$ cat config.mk
export PLATFORM = ihp-sg13g2
export DESIGN_NAME = iig_bank_scheduler_flat
export DESIGN_NICKNAME = d
export VERILOG_FILES = /design/src/rtl/iig_bank_scheduler_if.sv /design/src/rtl/iig_bank_scheduler.sv /design/src/flat_wrapper.sv
export SDC_FILE = /design/constraint.sdc
export NUM_CORES = 1
export LEC_CHECK = 0
export ABC_CLOCK_PERIOD_IN_PS = 3150
export BUFFER_PORTS_ARGS = -buffer_cell sg13g2_buf_2
export CAP_MARGIN = 20
export CORE_ASPECT_RATIO = 2
export CORE_UTILIZATION = 45
export DETAILED_ROUTE_END_ITERATION = 12
export PLACE_DENSITY = 0.77
export REMOVE_ABC_BUFFERS = 1
export SYNTH_ARGS = -nofsm -noshare
export SYNTH_HDL_FRONTEND = slang
export SYNTH_SLANG_ARGS = --single-unit
$ cat constraint.sdc
create_clock -name clk -period 3.15 [get_ports clk]
set_input_delay 0 -clock clk [delete_from_list [all_inputs] [get_ports clk]]
set_output_delay 0 -clock clk [all_outputs]
set_load 0.01 [all_outputs]
$ cat src/rtl/iig_bank_scheduler_if.sv
// Bus bundle between the bank scheduler, the IIG write stream, the two BRAM
// banks and the two Haar-window classifiers.
interface iig_bank_scheduler_if #(
  parameter int ADDR_W = 13,
  parameter int DATA_W = 21
);
  logic              wr_valid;
  logic [ADDR_W-1:0] wr_addr;
  logic [DATA_W-1:0] wr_data;
  logic              wr_ready;
  logic              overrun;
  logic              we_bank0;
  logic              we_bank1;
  logic [ADDR_W-1:0] waddr_bank;
  logic [DATA_W-1:0] wdata_bank;
  logic              frame_avail;
  logic [1:0]        rd_req;
  logic [ADDR_W-1:0] rd_addr0;
  logic [ADDR_W-1:0] rd_addr1;
  logic              rd_done;
  logic [1:0]        rd_gnt;
  logic [ADDR_W-1:0] rd_addr_bank;
  logic [DATA_W-1:0] q_bank0;
  logic [DATA_W-1:0] q_bank1;
  logic [1:0]        rd_valid;
  logic [DATA_W-1:0] rd_data;

  modport slave (
    input  wr_valid, wr_addr, wr_data, rd_req, rd_addr0, rd_addr1, rd_done,
           q_bank0, q_bank1,
    output wr_ready, overrun, we_bank0, we_bank1, waddr_bank, wdata_bank,
           frame_avail, rd_gnt, rd_addr_bank, rd_valid, rd_data
  );

  modport master (
    output wr_valid, wr_addr, wr_data, rd_req, rd_addr0, rd_addr1, rd_done,
           q_bank0, q_bank1,
    input  wr_ready, overrun, we_bank0, we_bank1, waddr_bank, wdata_bank,
           frame_avail, rd_gnt, rd_addr_bank, rd_valid, rd_data
  );
endinterface

$ cat src/rtl/iig_bank_scheduler.sv
// Ping-pong scheduler for the two integral-image banks: routes IIG writes to the
// bank being filled and round-robins the shared read port between two classifiers.
module iig_bank_scheduler #(
  parameter int ADDR_W      = 13,
  parameter int DATA_W      = 21,
  parameter int FRAME_WORDS = 4800
) (
  input  logic                clk,
  input  logic                rst_n,
  input  logic                run,
  iig_bank_scheduler_if.slave bus
);

  typedef enum logic [1:0] {
    EMPTY   = 2'd0,
    WRITING = 2'd1,
    FULL    = 2'd2
  } bank_state_t;

  localparam logic [ADDR_W-1:0] LAST_ADDR = ADDR_W'(FRAME_WORDS - 1);

  // Encoding 3 is never produced; if it ever appears it decays to EMPTY.
  function automatic bank_state_t legal_state(input logic [1:0] s);
    case (s)
      2'd1:    return WRITING;
      2'd2:    return FULL;
      default: return EMPTY;
    endcase
  endfunction

  logic [1:0]        state_q [2];
  bank_state_t       st      [2];
  bank_state_t       state_d [2];
  logic              wr_ptr_q, wr_ptr_d;
  logic              rd_ptr_q, rd_ptr_d;
  logic              rr_last_q, rr_last_d;

  logic              we0_q, we0_d;
  logic              we1_q, we1_d;
  logic [ADDR_W-1:0] waddr_q, waddr_d;
  logic [DATA_W-1:0] wdata_q, wdata_d;
  logic              overrun_q, overrun_d;

  logic [ADDR_W-1:0] rd_addr_q, rd_addr_d;
  logic [1:0]        vld_p0, vld_p0_d;
  logic              bsel_p0, bsel_p0_d;
  logic [1:0]        vld_p1, vld_p1_d;
  logic              bsel_p1, bsel_p1_d;

  logic              wr_oth;
  logic              wr_ready;
  logic              frame_avail;
  logic              accept;
  logic              last_wr;
  logic              release_rd;
  logic              any_writing;
  logic              claim;
  logic [1:0]        gnt;

  always_comb begin
    for (int i = 0; i < 2; i++) st[i] = legal_state(state_q[i]);
  end

  assign wr_oth      = ~wr_ptr_q;
  assign wr_ready    = (st[wr_ptr_q] == WRITING);
  assign frame_avail = (st[rd_ptr_q] == FULL);
  assign accept      = bus.wr_valid & wr_ready;
  assign last_wr     = accept & (bus.wr_addr == LAST_ADDR);
  assign release_rd  = bus.rd_done & frame_avail;
  assign any_writing = (st[0] == WRITING) | (st[1] == WRITING);
  // A writer stalled on a just-released bank picks it up one cycle later.
  assign claim       = ~any_writing & (st[wr_ptr_q] == EMPTY);

  always_comb begin
    gnt = 2'b00;
    if (frame_avail && run) begin
      case (bus.rd_req)
        2'b01:   gnt = 2'b01;
        2'b10:   gnt = 2'b10;
        2'b11:   gnt = rr_last_q ? 2'b01 : 2'b10;
        default: gnt = 2'b00;
      endcase
    end
  end

  always_comb begin
    state_d[0] = st[0];
    state_d[1] = st[1];
    wr_ptr_d   = wr_ptr_q;
    rd_ptr_d   = rd_ptr_q;
    rr_last_d  = rr_last_q;
    we0_d      = 1'b0;
    we1_d      = 1'b0;
    waddr_d    = waddr_q;
    wdata_d    = wdata_q;
    overrun_d  = bus.wr_valid & ~wr_ready;
    rd_addr_d  = rd_addr_q;
    vld_p0_d   = gnt;
    bsel_p0_d  = rd_ptr_q;
    vld_p1_d   = vld_p0;
    bsel_p1_d  = bsel_p0;

    if (accept) begin
      we0_d   = ~wr_ptr_q;
      we1_d   = wr_ptr_q;
      waddr_d = bus.wr_addr;
      wdata_d = bus.wr_data;
    end

    if (last_wr) begin
      state_d[wr_ptr_q] = FULL;
      wr_ptr_d          = wr_oth;
      if (st[wr_oth] == EMPTY) state_d[wr_oth] = WRITING;
    end

    if (release_rd) begin
      state_d[rd_ptr_q] = EMPTY;
      rd_ptr_d          = ~rd_ptr_q;
    end

    if (claim) state_d[wr_ptr_q] = WRITING;

    if (|gnt) begin
      rd_addr_d = gnt[1] ? bus.rd_addr1 : bus.rd_addr0;
      rr_last_d = gnt[1];
    end

    if (!run) begin
      state_d[0] = WRITING;
      state_d[1] = EMPTY;
      wr_ptr_d   = 1'b0;
      rd_ptr_d   = 1'b0;
      rr_last_d  = 1'b1;
      we0_d      = 1'b0;
      we1_d      = 1'b0;
      waddr_d    = '0;
      wdata_d    = '0;
      overrun_d  = 1'b0;
      rd_addr_d  = '0;
      vld_p0_d   = 2'b00;
      bsel_p0_d  = 1'b0;
      vld_p1_d   = 2'b00;
      bsel_p1_d  = 1'b0;
    end
  end

  always_ff @(posedge clk or negedge rst_n) begin
    if (!rst_n) begin
      state_q[0] <= WRITING;
      state_q[1] <= EMPTY;
      wr_ptr_q   <= 1'b0;
      rd_ptr_q   <= 1'b0;
      rr_last_q  <= 1'b1;
      we0_q      <= 1'b0;
      we1_q      <= 1'b0;
      waddr_q    <= '0;
      wdata_q    <= '0;
      overrun_q  <= 1'b0;
      rd_addr_q  <= '0;
      vld_p0     <= 2'b00;
      bsel_p0    <= 1'b0;
      vld_p1     <= 2'b00;
      bsel_p1    <= 1'b0;
    end else begin
      state_q[0] <= state_d[0];
      state_q[1] <= state_d[1];
      wr_ptr_q   <= wr_ptr_d;
      rd_ptr_q   <= rd_ptr_d;
      rr_last_q  <= rr_last_d;
      we0_q      <= we0_d;
      we1_q      <= we1_d;
      waddr_q    <= waddr_d;
      wdata_q    <= wdata_d;
      overrun_q  <= overrun_d;
      // stage p0: address to BRAM, bank select and requester id captured
      rd_addr_q  <= rd_addr_d;
      vld_p0     <= vld_p0_d;
      bsel_p0    <= bsel_p0_d;
      // stage p1: BRAM data arrives alongside these
      vld_p1     <= vld_p1_d;
      bsel_p1    <= bsel_p1_d;
    end
  end

  assign bus.wr_ready     = wr_ready;
  assign bus.overrun      = overrun_q;
  assign bus.we_bank0     = we0_q;
  assign bus.we_bank1     = we1_q;
  assign bus.waddr_bank   = waddr_q;
  assign bus.wdata_bank   = wdata_q;
  assign bus.frame_avail  = frame_avail;
  assign bus.rd_gnt       = gnt;
  assign bus.rd_addr_bank = rd_addr_q;
  assign bus.rd_valid     = vld_p1;
  assign bus.rd_data      = (|vld_p1) ? (bsel_p1 ? bus.q_bank1 : bus.q_bank0) : '0;

endmodule

$ cat src/flat_wrapper.sv
// flat-port wrapper written by rule: the top's interface ports become plain ports
module iig_bank_scheduler_flat 
#(
  parameter int ADDR_W      = 13,
  parameter int DATA_W      = 21,
  parameter int FRAME_WORDS = 4800
)
  (clk, rst_n, run, bus_wr_valid, bus_wr_addr, bus_wr_data, bus_rd_req, bus_rd_addr0, bus_rd_addr1, bus_rd_done, bus_q_bank0, bus_q_bank1, bus_wr_ready, bus_overrun, bus_we_bank0, bus_we_bank1, bus_waddr_bank, bus_wdata_bank, bus_frame_avail, bus_rd_gnt, bus_rd_addr_bank, bus_rd_valid, bus_rd_data);
  iig_bank_scheduler_if #(.ADDR_W(ADDR_W), .DATA_W(DATA_W)) bus_i ();
  input  logic clk;
  input  logic rst_n;
  input  logic run;
  input wire logic [$bits(bus_i.wr_valid)-1:0] bus_wr_valid;
  input wire logic [$bits(bus_i.wr_addr)-1:0] bus_wr_addr;
  input wire logic [$bits(bus_i.wr_data)-1:0] bus_wr_data;
  input wire logic [$bits(bus_i.rd_req)-1:0] bus_rd_req;
  input wire logic [$bits(bus_i.rd_addr0)-1:0] bus_rd_addr0;
  input wire logic [$bits(bus_i.rd_addr1)-1:0] bus_rd_addr1;
  input wire logic [$bits(bus_i.rd_done)-1:0] bus_rd_done;
  input wire logic [$bits(bus_i.q_bank0)-1:0] bus_q_bank0;
  input wire logic [$bits(bus_i.q_bank1)-1:0] bus_q_bank1;
  output wire logic [$bits(bus_i.wr_ready)-1:0] bus_wr_ready;
  output wire logic [$bits(bus_i.overrun)-1:0] bus_overrun;
  output wire logic [$bits(bus_i.we_bank0)-1:0] bus_we_bank0;
  output wire logic [$bits(bus_i.we_bank1)-1:0] bus_we_bank1;
  output wire logic [$bits(bus_i.waddr_bank)-1:0] bus_waddr_bank;
  output wire logic [$bits(bus_i.wdata_bank)-1:0] bus_wdata_bank;
  output wire logic [$bits(bus_i.frame_avail)-1:0] bus_frame_avail;
  output wire logic [$bits(bus_i.rd_gnt)-1:0] bus_rd_gnt;
  output wire logic [$bits(bus_i.rd_addr_bank)-1:0] bus_rd_addr_bank;
  output wire logic [$bits(bus_i.rd_valid)-1:0] bus_rd_valid;
  output wire logic [$bits(bus_i.rd_data)-1:0] bus_rd_data;
  assign bus_i.wr_valid = bus_wr_valid;
  assign bus_i.wr_addr = bus_wr_addr;
  assign bus_i.wr_data = bus_wr_data;
  assign bus_i.rd_req = bus_rd_req;
  assign bus_i.rd_addr0 = bus_rd_addr0;
  assign bus_i.rd_addr1 = bus_rd_addr1;
  assign bus_i.rd_done = bus_rd_done;
  assign bus_i.q_bank0 = bus_q_bank0;
  assign bus_i.q_bank1 = bus_q_bank1;
  assign bus_wr_ready = bus_i.wr_ready;
  assign bus_overrun = bus_i.overrun;
  assign bus_we_bank0 = bus_i.we_bank0;
  assign bus_we_bank1 = bus_i.we_bank1;
  assign bus_waddr_bank = bus_i.waddr_bank;
  assign bus_wdata_bank = bus_i.wdata_bank;
  assign bus_frame_avail = bus_i.frame_avail;
  assign bus_rd_gnt = bus_i.rd_gnt;
  assign bus_rd_addr_bank = bus_i.rd_addr_bank;
  assign bus_rd_valid = bus_i.rd_valid;
  assign bus_rd_data = bus_i.rd_data;
  iig_bank_scheduler #(.ADDR_W(ADDR_W), .DATA_W(DATA_W), .FRAME_WORDS(FRAME_WORDS)) u_core (.clk(clk), .rst_n(rst_n), .run(run), .bus(bus_i));
endmodule
Word-level counts from Yosys, hierarchy flattened

Cells that the tools add are included.

Bits of input ports: 109
Register bits: 63
Output and inout port bits: 77

Bitwise gates (word level): 24
Magnitude comparators: 6
Reduce and logical (&&, ||, !) cells: 8
Multiplexer cells: 49
Equal/unequal tests: 16

Operator list:

| kind                   | count |
|---|---|
| $mux W21               | 4 |
| $mux W13               | 5 |
| $mux W2                | 16 |
| $mux W4                | 5 |
| $eq A13 B13 Y1 const B | 1 |
| $mux W1                | 13 |
| $eq A2 B1 Y1 const B   | 6 |
| $eq A2 B2 Y1 const B   | 5 |
| $ne A2 B1 Y1 const B   | 4 |
| $pmux W2 S2            | 2 |
| $and A2 B2 Y2          | 3 |
| $demux W2 S1           | 3 |
| $ge A2 B2 Y1 const B   | 3 |
| $lt A2 B1 Y1 const B   | 3 |
| $not A1 Y2             | 3 |
| $not A2 Y2             | 3 |
| $or A2 B2 Y2           | 3 |
| $pmux W2 S3            | 1 |
| $and A1 B1 Y1          | 5 |
| $and A4 B4 Y4          | 1 |
| $logic_and A1 B1 Y1    | 4 |
| $logic_not A2 Y1       | 2 |
| $not A1 Y1             | 4 |
| $not A4 Y4             | 1 |
| other kinds (2)        | 3 |

Logic depth before layout (Yosys ltp)

Gate-level depths: netlist of the first run.

Word-level depth: 15
Gate-level depth with buffers: 9
Mapped depth without buffers: 7

Worst setup path before layout of the first run

Ideal clock, no wire load.

Path kind: reg2reg
Start point: register u_core.state_q[2] in the netlist's numbering
End point: register u_core.rd_addr_q[10], in the netlist u_core.bus.rd_addr_bank[10]
Required time: 3.028 ns
Cell stages (with the launch flop): 10
Arrival: 1.008 ns
Period minus slack after synthesis: 1.130 ns
Setup time: 0.122 ns
Slack: 2.020 ns
Path through: dfrbpq_1 > nand2_1 > nor2_1 > a21oi_2 > inv_4 > and3_1 > buf_8 > buf_16 > mux2_1 > mux2_1

Longest elaborated chain between the ends: 11
Elaborated cells between the ends (all ways): 14

Ends and longest elaborated chain:

| what                                          | line                      | RTL |
|---|---|---|
| start, declared                               | iig_bank_scheduler.sv:31  | `logic [1:0] state_q [2];` |
| $eq A2 B2 Y1 or $eq A2 B1 Y1 (tied branches)  | iig_bank_scheduler.sv:24  | `case (s)` |
| $pmux W2 S2 *                                 | iig_bank_scheduler.sv:24  |  |
| $mux W2 (implied by the code) * (3 in series) | iig_bank_scheduler.sv:66  | `assign frame_avail = (st[rd_ptr_q] == FULL);` |
| $eq A2 B2 Y1 *                                | iig_bank_scheduler.sv:66  |  |
| via bus_frame_avail                           | flat_wrapper.sv:28        | `output wire logic [$bits(bus_i.frame_avail)-1:0] bus_frame_avail;` |
| $logic_and A1 B1 Y1 *                         | iig_bank_scheduler.sv:76  | `if (frame_avail && run) begin` |
| $mux W2 *                                     | iig_bank_scheduler.sv:76  |  |
| via bus_rd_gnt[1]                             | flat_wrapper.sv:29        | `output wire logic [$bits(bus_i.rd_gnt)-1:0] bus_rd_gnt;` |
| $mux W13                                      | iig_bank_scheduler.sv:124 | `rd_addr_d = gnt[1] ? bus.rd_addr1 : bus.rd_addr0;` |
| $mux W13                                      | iig_bank_scheduler.sv:123 | `if (\|gnt) begin` |
| $mux W13                                      | iig_bank_scheduler.sv:128 | `if (!run) begin` |
| end signal, assigned                          | iig_bank_scheduler.sv:176 | `rd_addr_q <= rd_addr_d;` |
| end, declared                                 | iig_bank_scheduler.sv:44  | `logic [ADDR_W-1:0] rd_addr_q, rd_addr_d;` |

Mark *: on every way through the listed nets, which the timed path passes. The rest lies on a longest branch. The select of a mux whose other input is x is not followed.
A chain may end at the register's enable or synchronous reset.

Worst setup path after layout of the first run

Start point: register u_core.state_q[3] in the netlist's numbering
End point: register u_core.rd_addr_q[5], in the netlist u_core.bus.rd_addr_bank[5]

Longest elaborated chain between the ends: 11
Elaborated cells between the ends (all ways): 14

Ends and longest elaborated chain:

| what                                          | line |
|---|---|
| $eq A2 B2 Y1 or $eq A2 B1 Y1 (tied branches)  | iig_bank_scheduler.sv:24 |
| $pmux W2 S2 *                                 | iig_bank_scheduler.sv:24 |
| $mux W2 (implied by the code) * (3 in series) | iig_bank_scheduler.sv:66 |
| $eq A2 B2 Y1 *                                | iig_bank_scheduler.sv:66 |
| $logic_and A1 B1 Y1 *                         | iig_bank_scheduler.sv:76 |
| $mux W2 *                                     | iig_bank_scheduler.sv:76 |
| $mux W13                                      | iig_bank_scheduler.sv:124 |
| $mux W13                                      | iig_bank_scheduler.sv:123 |
| $mux W13                                      | iig_bank_scheduler.sv:128 |

Every way passes the cells marked *; elsewhere a longest branch is shown, timed or not. The select of a mux whose other input is x is not followed.

==> results of run 1 <==
kinds of logic (layout without fill, tap and decap cells):
| family | count (synthesis) | count (layout) | share of synthesized area (%) |
|---|---|---|---|
| AND/OR/NAND/NOR | 172 | 172 | 24.7 |
| AO/OA/AOI/OAI | 72 | 72 | 11.3 |
| flip-flops | 63 | 63 | 51.9 |
| buffers and inverters | 29 | 298 | 4.79 |
| multiplexers | 24 | 24 | 7.32 |
registers in the layout, summed over array words and instances, names as in the netlist:
register,count
u_core.bus.rd_addr_bank,13
u_core.rr_last_q,1
u_core.bsel_p0,1
u_core.wr_ptr_q,1
u_core.bus.waddr_bank,13
u_core.bus.overrun,1
u_core.state_q,4
u_core.bus.rd_valid,2
u_core.bus.we_bank0,1
u_core.bus.wdata_bank,21
u_core.rd_ptr_q,1
u_core.bsel_p1,1
u_core.vld_p0,2
u_core.bus.we_bank1,1
worst max-delay path by stage:
stage	from	cells past startpoint	slack [ps]	to
after floorplan	u_core.wr_ptr_q$_DFFE_PN0P_	5	1540	u_core.wr_ptr_q$_DFFE_PN0P_
after global placement	u_core.state_q[2]$_DFF_PN1_	8	1740	u_core.bus.rd_addr_bank[9]$_DFFE_PN0P_
after detailed placement	u_core.state_q[3]$_DFF_PN0_	8	1700	u_core.bus.rd_addr_bank[8]$_DFFE_PN0P_
after CTS	u_core.state_q[3]$_DFF_PN0_	8	1690	u_core.bus.rd_addr_bank[4]$_DFFE_PN0P_
after global routing	u_core.state_q[3]$_DFF_PN0_	8	1580	u_core.bus.rd_addr_bank[4]$_DFFE_PN0P_
final	u_core.state_q[3]$_DFF_PN0_	8	1660	u_core.bus.rd_addr_bank[5]$_DFFE_PN0P_
worst max-delay path, stage by stage, from the launching register on:
cell and delay (ps):
dfrbpq_1 220, nand2_1 110, nor2_1 90, a21oi_2 70, inv_4 50, and3_1 220
buf_1 250, mux2_1 210, mux2_1 140
final cells by class:
class                           instances  area share (%)
Clock buffer                           17            8.09
Clock inverter                          1          0.0588
Inverter                                4           0.294
Multi-Input combinational cell        268            27.8
Sequential cell                        63            33.3
Timing Repair Buffer                  276            30.4
repair_timing:
item                      in CTS  in global routing
hold endpoints to repair      54                  1
hold buffers                  52                  1
gates resized for setup        0                  0
metrics by stage:
stage                     util [%]  hold slack (ps)  worst slack [ps]
after global placement        59.7              170              1740
final                         72.4             16.7              1660
after CTS                     72.2             4.33              1690
after detailed placement      59.7              178              1700
after floorplan                  -             80.0              1540
after global routing          72.4             23.6              1580
power breakdown:
| group | switching [uW] | internal [uW] |
|---|---|---|
| combinational | 84.9 | 125 |
| clock | 277 | 759 |
| sequential | 12.7 | 1130 |
routing by layer:
metal,vias up,part of all wire (%),track usage (%)
Metal5,-,0,0
Metal4,0,3.7,0.702
Metal3,101,37,12.7
Metal2,1595,59,29.6
Metal1,1789,-,-
cell usage in the layout (no fill, tap or decap), types with 2 or more instances in the layout:
cell           netlist  routed
nor3_1               3       3
mux2_1              24      24
buf_1               17      38
nor4_1               2       2
a21oi_1             61      61
nand2b_1            63      63
buf_16               1      16
inv_1                3       4
or2_1                2       2
buf_2                4     185
and2_1              20      20
nor2b_1              3       3
nand2_1             61      61
nand4_1              4       4
o21ai_1              7       7
dlygate4sd3_1        0      53
nand3_1              2       2
nor2_1               7       7
a21oi_2              2       2
dfrbpq_1            63      63
==> flow_summary.toml, run 1 <==
[detailed_routing]
antenna_left = 0
drt_iter0_drc = 241
wl_metal4_um = 620
dr_wl_metal3_um = 6230
vias = 3485
drcViolationCount = 0
totalWireLength_um = 16700
drt_first_pass_iters = 4
wl_metal2_um = 9900
post_drt_wl_per_cell_um = 26.6
vias_per_cell = 5.54

[setup_path]
rr_startpoint = "u_core.state_q[3]$_DFF_PN0_"
reg2reg_setup_slack_ps = 1660
worstPathRequired_ps = 3320
critPathMaxFanout = 8
path_class = "reg -> reg"
end_kind = "register"
worstPathArrival_ps = 1660
r2r_end = "u_core.bus.rd_addr_bank[5]$_DFFE_PN0P_"
critPathLaunchType = "register"
r2r_cells = 8

[layout]
drive_above_1_share_pct = 32.8
area_delta_synth_final_pct = 55.8
multiInputGateArea_um2 = 2580
regArea_um2 = 3090
final_cells = 629
fillCellCount = 561
stdcell_area_um2 = 9260
fin_nets = 739
diodes = 0

[floorplanning]
die_w_um = 116
core_area_um2 = 12800
io_pins = 186
dieHeight_um = 198
die_area_um2 = 23000
tap_cells = 0
start_util_pct = 46.5
rows = 42

[grt]
grt_antenna_before_repair = 0
grt_max_degree = 17
grt.total_usage_pct = 10.2
grt_pass1_vias = 3466
grt_pass1_wl_um = 25400
grt_remaining_overflow = 0

[run]
maxCapViolCount = 0

[timing]
finalHoldViolCount = 0
worst_pin_slew_ps = 337
max_freq_ghz = 0.671
slew_violations = 0
slew_headroom_pct = 86.6
drv_fanout = 1
min_period_ps = 1490
fin_tns_setup_ps = 0
skew_ps = 4.03
finalCritPeriodShare_pct = 47.3
setup_viol = 0
rsz0062_at_grt = "no"

[synth]
syn-mean-instance-area_um2 = 16.5
synthTopCellsByArea = "dfrbpq_1 52%, nand2b_1 9.6%, a21oi_1 9.3%"
synth.yosys.seq_area_share_pct = 51.9
yosys_warnings = 1
synth_area_um2 = 5950
synthDistinctLibCells = 29
netlist_top_cells_count = "63 x dfrbpq_1, 63 x nand2b_1, 61 x a21oi_1, 61 x nand2_1, 24 x mux2_1"
synth_seq_cells = 63
synth_ff_type = "dfrbpq_1"
postSynthCellCount = 360
yosysTopAreaCell = "dfrbpq_1"
synth.top_cell.area_share_pct = 51.9

[hold_path]
hold_class = "in -> reg"
hold_path.startpoint = "bus_rd_addr1[4]"
holdPathStages = 3
min_to = "u_core.bus.rd_addr_bank[4]$_DFFE_PN0P_"

[outcome]
outcome = "finished with violations"
violations = "fanout limit"

[placement]
place.gp.congestion = 0.616
hpwl_um = 13200
port-buffer-count = 185
place_area_um2 = 7640
placed_cells = 558

[cts]
clk_latency_ps = 290
cts_tree = "built"
clockBufferDepth = 2
cts-root-buf = "buf_8"
clock-sinks = 63
htree_num_levels = 4
path_clk_slew_ps = 30
cts_setup_buffers = 0
numCtsBuffers = 17

[pwr]
max-vdd-ir-drop_mv = 2.76
cellLeakagePower_uw = 0.310
p_per_area_nw_per_um2 = 257
finalPower_uw = 2380
Power figures use the tool's default switching activity.
==> run 2, diff against run 1 <==
Settings changed: ABC_CLOCK_PERIOD_IN_PS 3150 to 1300, CORE_UTILIZATION 45 to 43.
Clock period 3.15 ns to 1.3 ns, I/O delays scaled along.
==> flow_summary.toml, run 2 (synthesized netlist as in run 1, its figures left out) <==
[placement]
port-buffer-count = 185
placed_cells = 571
dp_slack_ps = -4.42
place.gp.congestion = 0.570
place_area_um2 = 7770
hpwl_um = 13500

[timing]
worst_pin_slew_ps = 310
rsz0062_at_grt = "yes"
max_freq_ghz = 0.808
fin_ws_ps = 61.8
finalHoldViolCount = 0
slew_headroom_pct = 87.6
drv_fanout = 1
skew_ps = 8.97
min_period_ps = 1240
finalCritPeriodShare_pct = 95.2
setup_viol = 0
slew_violations = 0

[setup_path]
rr_startpoint = "u_core.state_q[1]$_DFF_PN0_"
r2r_end = "u_core.bus.rd_addr_bank[0]$_DFFE_PN0P_"
cp_common_cell = "mux2_1"
cp_cell_sequence = "nor2b_2, a21oi_2, inv_4, and3_2, buf_8, mux2_1, mux2_1"
startpoint = "u_core.state_q[1]$_DFF_PN0_"
slowest_stage = "dfrbpq_1"
worstPathArrival_ps = 1400
critPathMaxFanout = 8
path_class = "reg -> reg"
crit_family = "simple AND/OR/NAND/NOR gates"
slowest_delay_ps = 190
worstPathRequired_ps = 1470
worst-path-buf-inv = 2
end_kind = "register"
r2r_cells = 7
reg2reg_setup_slack_ps = 60
critPathLaunchType = "register"

[outcome]
violations = "fanout limit"
outcome = "finished with violations"

[layout]
final_cell_mix = "192 x buf_2, 63 x nand2b_1, 63 x dfrbpq_1"
final_cells = 646
drive_above_1_share_pct = 33.3
largest_register_ffs = 21
diodes = 0
fin_nets = 756
layout_commonest_cell = "buf_2"
stdcell_area_um2 = 9420
fillCellCount = 593
area_delta_synth_final_pct = 58.3

[detailed_routing]
wl_metal2_um = 10300
vias_per_cell = 5.70
wl_metal4_um = 985
drt_first_pass_iters = 4
dr_wl_metal3_um = 6540
top_layer = "Metal5"
drcViolationCount = 0
drt_iter0_drc = 210
vias = 3684
totalWireLength_um = 17800
antenna_left = 0
post_drt_wl_per_cell_um = 27.5

[cts]
htree_num_levels = 4
path_clk_slew_ps = 30
cts_tree = "built"
cts-root-buf = "buf_8"
clk_latency_ps = 290
numCtsBuffers = 17
clock-sinks = 63
clockBufferDepth = 2

[grt]
grt_max_degree = 17
grt_pass1_wl_um = 25900
grt.total_usage_pct = 10.2
grt_antenna_before_repair = 0
grt_pass1_vias = 3483
grt_remaining_overflow = 0

[floorplanning]
core_area_um2 = 13400
start_util_pct = 44.3
rows = 43
dieHeight_um = 201
io_pins = 186
die_w_um = 118
die_area_um2 = 23800
tap_cells = 0

[pwr]
max-vdd-ir-drop_mv = 4.55
p_per_area_nw_per_um2 = 614
cellLeakagePower_uw = 0.344

[hold_path]
hold_class = "in -> reg"
hold_path.startpoint = "bus_rd_addr0[11]"
holdPathStages = 4
min_to = "u_core.bus.rd_addr_bank[11]$_DFFE_PN0P_"

[run]
maxCapViolCount = 0
run 2: changes by cell type in the layout (fill, tap and decap cells not counted), sizes merged:
cell,before,now
buf,240,257
run 2: through the flow:
stage               TNS, ps  utilization [%]  hold slack (ps)  power [uW]
floorplan             -4790                -             80.0        2930
global placement          0             57.9              171        3180
detailed placement    -4.42             57.9              177        3190
CTS                       0             69.8             1.34        5810
global route          -7.95             70.2             24.1        5930
finish                    0             70.2             32.8        5780
run 2: final cells by class:
class / count / area (um2) / area share, %
Clock buffer: 17 / 749 / 7.96
Sequential cell: 63 / 3090 / 32.8
Timing Repair Buffer: 293 / 2970 / 31.6
Inverter: 4 / 27.2 / 0.289
Clock inverter: 1 / 5.44 / 0.0578
Multi-Input combinational cell: 268 / 2580 / 27.4
run 2: per-layer routing:
layer   vias to the layer above  track usage, %
Metal4                        2           0.891
Metal1                     1826               -
Metal5                        -               0
Metal2                     1737            29.6
Metal3                      119            12.6
run 2: timing repair:
item	CTS	global route
hold endpoints to repair	56	1
setup buffers	0	4
endpoints found under the setup margin	1	11
gates resized for setup	1	1
hold buffers	52	1
run 2: power breakdown:
part / internal, uW / switching, uW / total, uW
Clock: 1840 / 666 / 2500
Combinational: 307 / 215 / 521
Sequential: 2730 / 31.6 / 2760
run 2: worst max-delay path by stage:
stage	to	slack (ps)	depth (start not counted)
after detailed placement	u_core.bus.rd_addr_bank[9]$_DFFE_PN0P_	-4	7
final	u_core.bus.rd_addr_bank[0]$_DFFE_PN0P_	60	7
after global placement	u_core.bus.rd_addr_bank[9]$_DFFE_PN0P_	80	7
after CTS	u_core.bus.rd_addr_bank[7]$_DFFE_PN0P_	50	7
after floorplan	u_core.wr_ptr_q$_DFFE_PN0P_	-310	5
after global routing	u_core.bus.waddr_bank[3]$_DFFE_PN0P_	-4	7
run 2: worst reg2reg max path: cells and delay by family (launching register included):
kind	cells	stage delay, ps
simple gates	2	340
mux	2	300
buf+inv	2	160
flops	1	190
compound gates	1	130
==> run 3, diff against run 2 <==
Settings changed: ABC_AREA set to 1, PLACE_DENSITY 0.77 to 0.78.
==> flow_summary.toml, run 3 <==
[timing]
drv_fanout = 1
slew_headroom_pct = 89.5
min_period_ps = 1230
worst_pin_slew_ps = 264
setup_viol = 0
skew_ps = 6.80
max_freq_ghz = 0.810
fin_ws_ps = 65.3
slew_violations = 0
finalHoldViolCount = 0
finalCritPeriodShare_pct = 95.0

[detailed_routing]
drt_iter0_drc = 365
wl_metal4_um = 1440
vias = 3970
wl_metal2_um = 10500
dr_wl_metal3_um = 7190
post_drt_wl_per_cell_um = 27.1
totalWireLength_um = 19100
antenna_left = 0
vias_per_cell = 5.62
drcViolationCount = 0
drt_first_pass_iters = 5

[placement]
dp_slack_ps = 127
place.gp.congestion = 0.620
hpwl_um = 13200
port-buffer-count = 185

[layout]
fillCellCount = 561
fin_util_pct = 71.7
diodes = 0
area_delta_synth_final_pct = 63.4
layout_commonest_cell = "buf_2"
fin_nets = 816
final_cell_mix = "195 x buf_2, 147 x nand2_1, 65 x dlygate4sd3_1"
largest_register_ffs = 21
drive_above_1_share_pct = 32.4

[floorplanning]
dieHeight_um = 200
start_util_pct = 43.9
io_pins = 186
tap_cells = 0
die_w_um = 117
die_area_um2 = 23400
core_area_um2 = 13300
rows = 43

[synth]
synthDistinctLibCells = 19
syn-mean-instance-area_um2 = 14.1
netlist_top_cells_count = "147 x nand2_1, 63 x dfrbpq_1, 51 x inv_1"
yosysMostFrequentCell = "nand2_1"
synthTopCellsByArea = "dfrbpq_1 53%, nand2_1 18%, o21ai_1 5.8%"
synth.yosys.seq_area_share_pct = 53.0
synth.top_cell.area_share_pct = 53.0
yosys_warnings = 1
postSynthCellCount = 413
yosysTopAreaCell = "dfrbpq_1"
synth_area_um2 = 5820
synth_ff_type = "dfrbpq_1"
synth_seq_cells = 63

[pwr]
cellLeakagePower_uw = 0.333
p_per_area_nw_per_um2 = 611
max-vdd-ir-drop_mv = 5.61

[outcome]
outcome = "finished with violations"
violations = "fanout limit"

[cts]
cts-root-buf = "buf_8"
clock-sinks = 63
path_clk_slew_ps = 30
clk_latency_ps = 290
numCtsBuffers = 17
htree_num_levels = 4
cts_tree = "built"
clockBufferDepth = 2

[grt]
grt_max_degree = 17
grt_pass1_vias = 3832
grt_pass1_wl_um = 28500
grt.total_usage_pct = 11.3
grt_antenna_before_repair = 0
grt_remaining_overflow = 0

[setup_path]
worstPathRequired_ps = 1300
critPathMaxFanout = 8
path_class = "reg -> out"
slowest_stage = "dfrbpq_1"
slowest_delay_ps = 180
worstPathArrival_ps = 1230
cp_cell_sequence = "inv_1, nand3_1, nand2_2, nand3_1, buf_4, buf_2, inv_1, buf_2"
end_kind = "output port"
critPathLaunchType = "register"

[hold_path]
hold_class = "in -> reg"

[run]
maxCapViolCount = 0
run 3: changes by cell type after synthesis, moves of 4 or more:
cell / before / now
nand2_2: 0 / 6
nor2_1: 7 / 16
inv_1: 3 / 51
nand3_1: 2 / 34
nand2b_1: 63 / 1
o21ai_1: 7 / 37
nand2_1: 61 / 147
buf_1: 17 / 10
nand4_1: 4 / 0
mux2_1: 24 / 0
a21oi_1: 61 / 28
and2_1: 20 / 0
run 3: worst paths after layout:
check,cells after the start,endpoint,slack [ps],startpoint
max reg2reg,6,u_core.bus.wdata_bank[7]$_DFFE_PN0P_,110,u_core.state_q[1]$_DFF_PN0_
max in group asynchronous,4,u_core.bus.wdata_bank[9]$_DFFE_PN0P_,520,rst_n
max,8,bus_rd_gnt[0],70,u_core.rd_ptr_q$_DFFE_PN0P_
min,5,u_core.vld_p0[1]$_DFF_PN0_,100,bus_rd_req[1]
min in group asynchronous,2,u_core.bus.rd_addr_bank[7]$_DFFE_PN0P_,310,rst_n
min reg2reg,2,u_core.bus.rd_valid[1]$_DFF_PN0_,250,u_core.vld_p0[1]$_DFF_PN0_
run 3: power by group:
part	internal [uW]	switching (uW)
sequential	2730	36.0
combinational	294	236
clock	1840	678
total	4860	950
run 3: area by class of cell:
| type | instances | area (um2) | area share, % |
|---|---|---|---|
| inverter | 53 | 298 | 3.13 |
| clock buffer | 17 | 749 | 7.88 |
| clock inverter | 1 | 5.44 | 0.0572 |
| multi-input combinational | 277 | 2270 | 23.8 |
| timing repair buffer | 295 | 3110 | 32.7 |
| sequential | 63 | 3090 | 32.4 |
run 3: stage by stage:
step	TNS, ps	instances	power, uW	hold WS (ps)	instance area (um2)
2_1_floorplan	0	393	2900	79.4	5640
3_3_place_gp	0	616	3150	174	7630
3_5_place_dp	0	616	3170	178	7630
4_1_cts	0	699	5810	135	9450
5_1_grt	-18.9	706	5960	105	9510
6_report	0	706	5810	104	9510
run 3: timing repair:
item	4_1_cts	5_1_grt
endpoints found under the setup margin	1	11
hold buffers	65	0
setup buffers	0	7
resized for setup	2	4
pin swaps	0	1
endpoints found under the hold margin	57	0
run 3: cells by family after synthesis:
| family | Yosys count | share of synthesized area, % |
|---|---|---|
| DFF | 63 | 53.0 |
| buffers and inverters | 73 | 8.16 |
| and+or+nand+nor | 210 | 28.2 |
| AOI/OAI and AO/OA | 67 | 10.6 |
run 3: metal layers:
| metal | GRT usage (%) | part of all wire [%] | up-vias |
|---|---|---|---|
| Metal4 | 1.31 | 7.5 | 2 |
| Metal2 | 32.1 | 55 | 1856 |
| Metal5 | 0 | 0.089 | - |
| Metal3 | 14.4 | 38 | 184 |
| Metal1 | - | - | 1928 |
run 3: critical path, delay by kind of cell, from the launching register on:
kind | cells | cell delay, ps
AND/OR/NAND/NOR | 3 | 290
buffers and inverters | 5 | 460
flip-flops | 1 | 180
